`config.mk`:
```
export PLATFORM = asap7
export DESIGN_NAME = cnn_kernel_acc_pipe
export DESIGN_NICKNAME = d
export VERILOG_FILES = /design/src/rtl/cnn_kernel_acc_pipe.sv
export SDC_FILE = /design/constraint.sdc
export NUM_CORES = 2
export LEC_CHECK = 0
export BUFFER_PORTS_ARGS = -buffer_cell BUFx2_ASAP7_75t_R
export CAP_MARGIN = 20
export CORE_ASPECT_RATIO = 0.75
export CORE_MARGIN = 1
export CORE_UTILIZATION = 65
export CORNER = TC
export DETAILED_ROUTE_END_ITERATION = 10
export PLACE_DENSITY = 0.86
export SLEW_MARGIN = 20
export SYNTH_ARGS = -nofsm -noshare
export SYNTH_HDL_FRONTEND = slang
export SYNTH_SLANG_ARGS = --single-unit
```
`constraint.sdc`:
```
# times in ps, capacitances in fF
create_clock -name clk -period 1090 [get_ports clk]
set_input_delay 54.5 -clock clk [delete_from_list [all_inputs] [get_ports clk]]
set_output_delay 54.5 -clock clk [all_outputs]
set_load 2 [all_outputs]
```
`src/rtl/cnn_kernel_acc_pipe.sv`:
```
// -----------------------------------------------------------------------------
// cnn_kernel_acc_pipe
//   Multiplies one KX*KY fmap window by KX*KY weights, reduces the products
//   through a fully registered adder tree, then accumulates the kernel sums
//   across input-channel beats framed by first/last flags.
//
//   Pipeline: 1 multiply stage, N_LVL tree stages, 1 channel-accumulate stage
//   (LATENCY = N_LVL+2 from i_in_valid to o_ot_valid).
//
// Ports:
//   clk               rising-edge clock
//   reset             synchronous active-high reset
//   i_soft_reset      synchronous pipeline flush (same effect as reset)
//   i_cnn_weight      KX*KY weights, element k at [k*W_BW +: W_BW]
//   i_in_valid        beat valid
//   i_in_first        first channel beat of an output point
//   i_in_last         last channel beat of an output point
//   i_in_fmap         KX*KY window, element k at [k*I_F_BW +: I_F_BW]
//   o_ot_kernel_valid per-beat kernel sum valid (N_LVL+1 cycles after input)
//   o_ot_kernel_acc   per-beat kernel sum
//   o_ot_valid        channel-accumulated point valid, 1-cycle pulse
//   o_ot_acc          channel-accumulated point
//
// Build option:
//   CNN_KERNEL_RELU_EN  when defined and SIGNED=1, negative points are output
//                       as 0 (internal accumulator keeps the raw value).
// -----------------------------------------------------------------------------
module cnn_kernel_acc_pipe #(
  parameter int KX     = 3,
  parameter int KY     = 3,
  parameter int I_F_BW = 8,
  parameter int W_BW   = 8,
  parameter int ICH    = 4,
  parameter int SIGNED = 0,
  localparam int M_BW    = I_F_BW + W_BW,
  localparam int N_LVL   = $clog2(KX * KY),
  localparam int AK_BW   = M_BW + N_LVL,
  localparam int AO_BW   = AK_BW + $clog2(ICH),
  localparam int LATENCY = N_LVL + 2
) (
  input  logic                     clk,
  input  logic                     reset,
  input  logic                     i_soft_reset,
  input  logic [KX*KY*W_BW-1:0]    i_cnn_weight,
  input  logic                     i_in_valid,
  input  logic                     i_in_first,
  input  logic                     i_in_last,
  input  logic [KX*KY*I_F_BW-1:0]  i_in_fmap,
  output logic                     o_ot_kernel_valid,
  output logic [AK_BW-1:0]         o_ot_kernel_acc,
  output logic                     o_ot_valid,
  output logic [AO_BW-1:0]         o_ot_acc
);

  localparam int NK = KX * KY;

  // Number of nodes at tree level l (level 0 = products).
  function automatic int lvl_cnt(input int l);
    int n;
    n = NK;
    for (int j = 0; j < l; j++) n = (n + 1) / 2;
    return n;
  endfunction

  // Product of one fmap/weight pair, extended to the tree width.
  function automatic logic signed [AK_BW-1:0] mul_ext(input logic [I_F_BW-1:0] a,
                                                      input logic [W_BW-1:0]   b);
    logic signed [M_BW-1:0]  ax;
    logic signed [M_BW-1:0]  bx;
    logic signed [M_BW-1:0]  p;
    logic signed [AK_BW-1:0] r;
    ax = {{W_BW{(SIGNED != 0) & a[I_F_BW-1]}}, a};
    bx = {{I_F_BW{(SIGNED != 0) & b[W_BW-1]}}, b};
    p  = ax * bx;
    r  = {AK_BW{(SIGNED != 0) & p[M_BW-1]}};
    r[M_BW-1:0] = p;
    return r;
  endfunction

  // Kernel sum extended to the accumulator width.
  function automatic logic signed [AO_BW-1:0] ext_ao(input logic signed [AK_BW-1:0] v);
    logic signed [AO_BW-1:0] r;
    r = {AO_BW{(SIGNED != 0) & v[AK_BW-1]}};
    r[AK_BW-1:0] = v;
    return r;
  endfunction

  // Output clamp; only negative values exist when SIGNED=1.
  function automatic logic [AO_BW-1:0] relu(input logic signed [AO_BW-1:0] v);
`ifdef CNN_KERNEL_RELU_EN
    if ((SIGNED != 0) && v[AO_BW-1]) return '0;
    else return v;
`else
    return v;
`endif
  endfunction

  logic                    flush;
  logic [N_LVL:0]          vld_p;
  logic [N_LVL:0]          first_p;
  logic [N_LVL:0]          last_p;
  logic signed [AK_BW-1:0] lvl_p [0:N_LVL][0:NK-1];
  logic signed [AO_BW-1:0] acc_p;
  logic signed [AO_BW-1:0] acc_nxt;

  assign flush = reset | i_soft_reset;

  // Control pipeline: bit 0 = product stage, bit l = tree level l.
  // Flags are qualified by valid so bubbles carry no framing.
  always_ff @(posedge clk) begin
    if (flush) begin
      vld_p   <= '0;
      first_p <= '0;
      last_p  <= '0;
    end else begin
      vld_p   <= {vld_p[N_LVL-1:0], i_in_valid};
      first_p <= {first_p[N_LVL-1:0], i_in_valid & i_in_first};
      last_p  <= {last_p[N_LVL-1:0], i_in_valid & i_in_last};
    end
  end

  // ---- stage 1: multiply ----
  always_ff @(posedge clk) begin
    if (i_in_valid) begin
      for (int k = 0; k < NK; k++)
        lvl_p[0][k] <= mul_ext(i_in_fmap[k*I_F_BW +: I_F_BW], i_cnn_weight[k*W_BW +: W_BW]);
    end
  end

  // ---- stages 2..N_LVL+1: adder tree ----
  // The final level is the visible kernel sum, so only it is cleared on flush.
  for (genvar l = 0; l < N_LVL; l++) begin : g_lvl
    localparam int NI = lvl_cnt(l);
    localparam int NO = lvl_cnt(l + 1);
    for (genvar i = 0; i < NO; i++) begin : g_node
      if (2 * i + 1 < NI) begin : g_add
        always_ff @(posedge clk) begin
          if ((l == N_LVL - 1) && flush) lvl_p[l+1][i] <= '0;
          else if (vld_p[l])             lvl_p[l+1][i] <= lvl_p[l][2*i] + lvl_p[l][2*i+1];
        end
      end else begin : g_pass
        always_ff @(posedge clk) begin
          if ((l == N_LVL - 1) && flush) lvl_p[l+1][i] <= '0;
          else if (vld_p[l])             lvl_p[l+1][i] <= lvl_p[l][2*i];
        end
      end
    end
  end

  assign o_ot_kernel_valid = vld_p[N_LVL];
  assign o_ot_kernel_acc   = lvl_p[N_LVL][0];

  // ---- stage LATENCY: channel accumulate ----
  // A first beat loads, discarding any unfinished partial sum.
  always_comb begin
    acc_nxt = acc_p + ext_ao(lvl_p[N_LVL][0]);
    if (first_p[N_LVL]) acc_nxt = ext_ao(lvl_p[N_LVL][0]);
  end

  always_ff @(posedge clk) begin
    if (flush) begin
      acc_p      <= '0;
      o_ot_valid <= 1'b0;
      o_ot_acc   <= '0;
    end else begin
      o_ot_valid <= vld_p[N_LVL] & last_p[N_LVL];
      if (vld_p[N_LVL]) begin
        acc_p <= acc_nxt;
        if (last_p[N_LVL]) o_ot_acc <= relu(acc_nxt);
      end
    end
  end

endmodule
```
==> results by group <==
GRT
  – M3 track demand over resource in global routing: around a quarter
  – Wire length of the first global-routing pass: about 16000 um
  – Most used routing layer: M2
  – M4 usage in global routing: 1.48%
  – Via count of the first global-routing pass: between 30k and 40k
  – Overflow left after global routing: 0
  – M2 capacity usage during global routing: between 20% and 30%
  – Pin count of the biggest net entering global routing: 85
  – Global-route total usage across every layer: approximately 11%

Routing
  – Routed wirelength normalized by instance count: 1.94 um
  – Router iterations before antenna repair: 6
  – Routed wire length: 9380 um
  – Per-cell via count in the routed design: ~7.4
  – Post-route DRC: 0
  – Via count: approximately 36k
  – Post-DRT Antenna Nets: 0
  – Initial detailed-routing violation count: ~940

Worst setup path
  – Capturing instance or port of the critical path: lvl_p[1][99]
  – R2R setup slack: around 400 ps
  – Worst-path fanout max: 3
  – Reg2Reg Depth: 22
  – Arrival time reported for the critical path endpoint: about 770 ps
  – Reg-to-Reg End: lvl_p[1][99]
  – Critical setup path kind: flop to flop
  – Start point of the critical path: lvl_p[0][16]
  – Launching point of the worst reg2reg path: lvl_p[0][16]
  – Launching element type of the critical path: flop
  – Data required, critical path: approximately 1200 ps
  – Type of element capturing the critical path: flop

Placement
  – DP Wirelength: between 7000 and 8000 um
  – Pre-CTS setup slack: between 300 and 400 ps
  – Placer congestion estimate: between 0.5 and 0.6
  – Placed Cells incl. Taps: 4794
  – Port Buf Inserts: 193

Synthesis
  – Syn nets: a little over 5k
  – Portion of synthesized cell area occupied by the leading cell type: between 20% and 30%
  – Number of synthesis warnings: 5
  – Count of distinct cell types in the synthesized netlist: 45
  – Leading area contributor after synthesis: DFFHQNx1
  – Mean instance size in the synthesized netlist: approximately 0.12 um2
  – Cells taking the most area after synthesis: DFFHQNx1 (20%), FAx1 (13%), AND2x2 (11%)
  – Register bit count reported by yosys: roughly 400
  – Sequential element share of the synthesized area: 20.4%
  – Mapped Area: ~560 um2
  – Synth Instances: around 4.6k
  – Fraction of registers with async set or reset after synthesis: 0%
  – Most common flop cell mapped by yosys: DFFHQNx1
  – Most common cell in the netlist: AND2x2
  – Most instantiated cells after synthesis: AND2x2 (696), INVx1 (626), DFFHQNx1 (395)

Timing
  – Fmax: between 1000 and 1500 MHz
  – Fin Setup TNS: 0 ps
  – Tightest Pin Transition: approximately 250 ps
  – Final critical path time including I/O delays and setup: 687 ps
  – Final cycle utilization of the critical path: 63.0%
  – Max_slew headroom: 23.0%
  – Final count of hold timing violations: 0
  – Fin Clk Skew: 10.5 ps
  – Pins Over Slew Limit: 0
  – RSZ-0062 raised after global routing: no
  – Worst path setup slack after routing: about 400 ps
  – Final setup fails: 0

Floorplan
  – Core Region: between 800 and 900 um2
  – Die area: approximately 990 um2
  – Initial core utilization: between 60% and 70%
  – Die width: 36.0 um
  – Number of top-level pins: slightly below 200
  – Core Rows: 94
  – Height of the die: around 27 um

Clock tree
  – Max H-tree Level: 1
  – Clock latency at the later pin of the worst-skew pair: ~95 ps
  – Cell at the root of the clock tree: BUFx8
  – Cells resized by post-CTS repair: 0
  – Clock-pin transition on the worst setup and hold timing paths: roughly 19 ps
  – Number of setup buffers added after CTS: 0
  – TritonCTS clock tree: built
  – Maximum clock path buffer count: 3
  – Total clock buffers created by CTS: 22
  – Number of sinks handled by clock tree synthesis: a little under 400

Cells and area
  – Non-filler cells, final: 4847
  – Share of cells above drive strength 1: about 46%
  – Post-synthesis to final-layout area growth: 3.14%
  – Nets: roughly 5k
  – Number of antenna cells inserted: 0

Power
  – Total power consumption of the routed design: 3.20 mW
  – Worst vdd ir: 0.00242 V
  – Switching portion of total power: approximately two fifths
  – Sequential cell fraction of total power: about a quarter
  – Net switching power of the design: 1.22 mW
  – Power density of the placed cells: ~5500 nW/um2
  – Pleak: between 400 and 500 nW
  – Internal: around 2.0 mW
  – Clk network pwr share: between 10% and 20%
  – Combinational share of power: between 60% and 70%

Min path
  – Hold crit path type: input port to flop

Outcome
  – Outcome: finished, final reports clean

Flow run
  – Reported max-cap violation count: 0
## worst max-delay path: stages (launching register included)
cell	delay, ps
DFFHQNx1	63
OR2x2	31
FAx1	20
INVx1	18
FAx1	38
INVx1	18
MAJx2	31
MAJx2	30
MAJx2	29
MAJx2	27
INVx1	12
FAx1	24
MAJx2	35
MAJx2	31
MAJx2	30
MAJx2	30
FAx1	29
FAx1	34
INVx1	22
FAx1	23
XOR2x2	39
XNOR2x2	36
OA21x2	24
## routing by layer
layer / wire, um / vias to the layer above
M3: 4690 / 1729
M1: - / 13700
M5: 222 / 0
M6: 0 / 0
M7: 0 / -
M4: 755 / 189
M2: 3720 / 20200
## cell usage in the layout (no fill, tap or decap), types with 4 or more instances in the layout
cell type  Yosys  layout
AO221x1       30      30
BUFx3          5      14
OA31x2         4       4
BUFx2        207     205
XNOR2x2      361     361
INVx1        626     623
NOR2x1       160     160
AOI211x1      16      16
AND5x1         7       7
MAJx2        232     232
OAI22x1       13      13
DFFHQNx1     395     393
NAND2x1      275     275
AO21x1       149     149
AND4x1        41      41
OR3x1         64      64
OAI21x1       50      50
AOI22x1        7       7
AND2x2       696     696
OA22x2        14      14
OR2x2        102     102
AND3x1        95      95
BUFx16f        0      20
OR4x1         15      15
AO22x1        19      19
OA211x2       63      63
AO32x1        14      14
XNOR2x1       15      15
OA221x2        7       7
OA21x2       201     201
XOR2x2       182     182
AOI21x1      115     115
FAx1         364     364
## how the worst min path moves through the flow
stage | start | to | slack [ps] | depth (start not counted)
finish | i_cnn_weight[24] | lvl_p[0][84] | 6 | 3
CTS | i_cnn_weight[24] | lvl_p[0][84] | 2 | 3
floorplan | first_p[0] | first_p[1] | 49 | 1
global route | i_in_first | first_p[0] | 4 | 4
detailed placement | first_p[2] | first_p[3] | 49 | 1
global placement | first_p[3] | first_p[4] | 49 | 1
## stage by stage
stage | instance area (um2) | hold WS, ps | util [%]
after detailed placement | 570 | 49.5 | 66.1
after CTS | 581 | 1.87 | 67.4
final | 581 | 6.14 | 67.4
after global routing | 581 | 3.59 | 67.4
after floorplan | 563 | 48.9 | -
after global placement | 570 | 49.2 | 66.1
## sequential cells by signal, summed over array words and instances, names as in the netlist
| signal | count |
|---|---|
| acc_p | 22 |
| first_p | 5 |
| last_p | 5 |
| lvl_p | 335 |
| o_ot_acc | 22 |
| o_ot_valid | 1 |
| vld_p | 5 |
## power groups by stage
stage          sequential, mW  combinational, mW  clock [mW]
3_3_place_gp            0.869               1.99           0
4_1_cts                 0.857               2.02       0.326
2_1_floorplan           0.833               1.89           0
6_report                0.857               2.02       0.325
5_1_grt                 0.867               2.11       0.338
3_5_place_dp            0.872               2.02           0
## final cells by class
class,count,area (um2)
tap,236,6.88
multi-input combinational,3330,405
clock buffer,28,7.84
timing repair buffer,220,16.4
fill,4346,281
inverter,626,27.5
clock inverter,12,2.51
sequential,395,115
## logic make-up after synthesis
group	count (synthesis)	synth area share (%)
flops	395	20.4
buf+inv	842	7.71
xor+xnor	558	15.9
fa+ha+maj	596	18.6
compound gates	711	14.3
simple gates	1465	23.0
## what timing repair did
item,4_1_cts,5_1_grt
hold endpoints to repair,4,0
endpoints found under the setup margin,0,0
hold buffers,9,0
No activity file was read; power rests on OpenSTA's default activity.
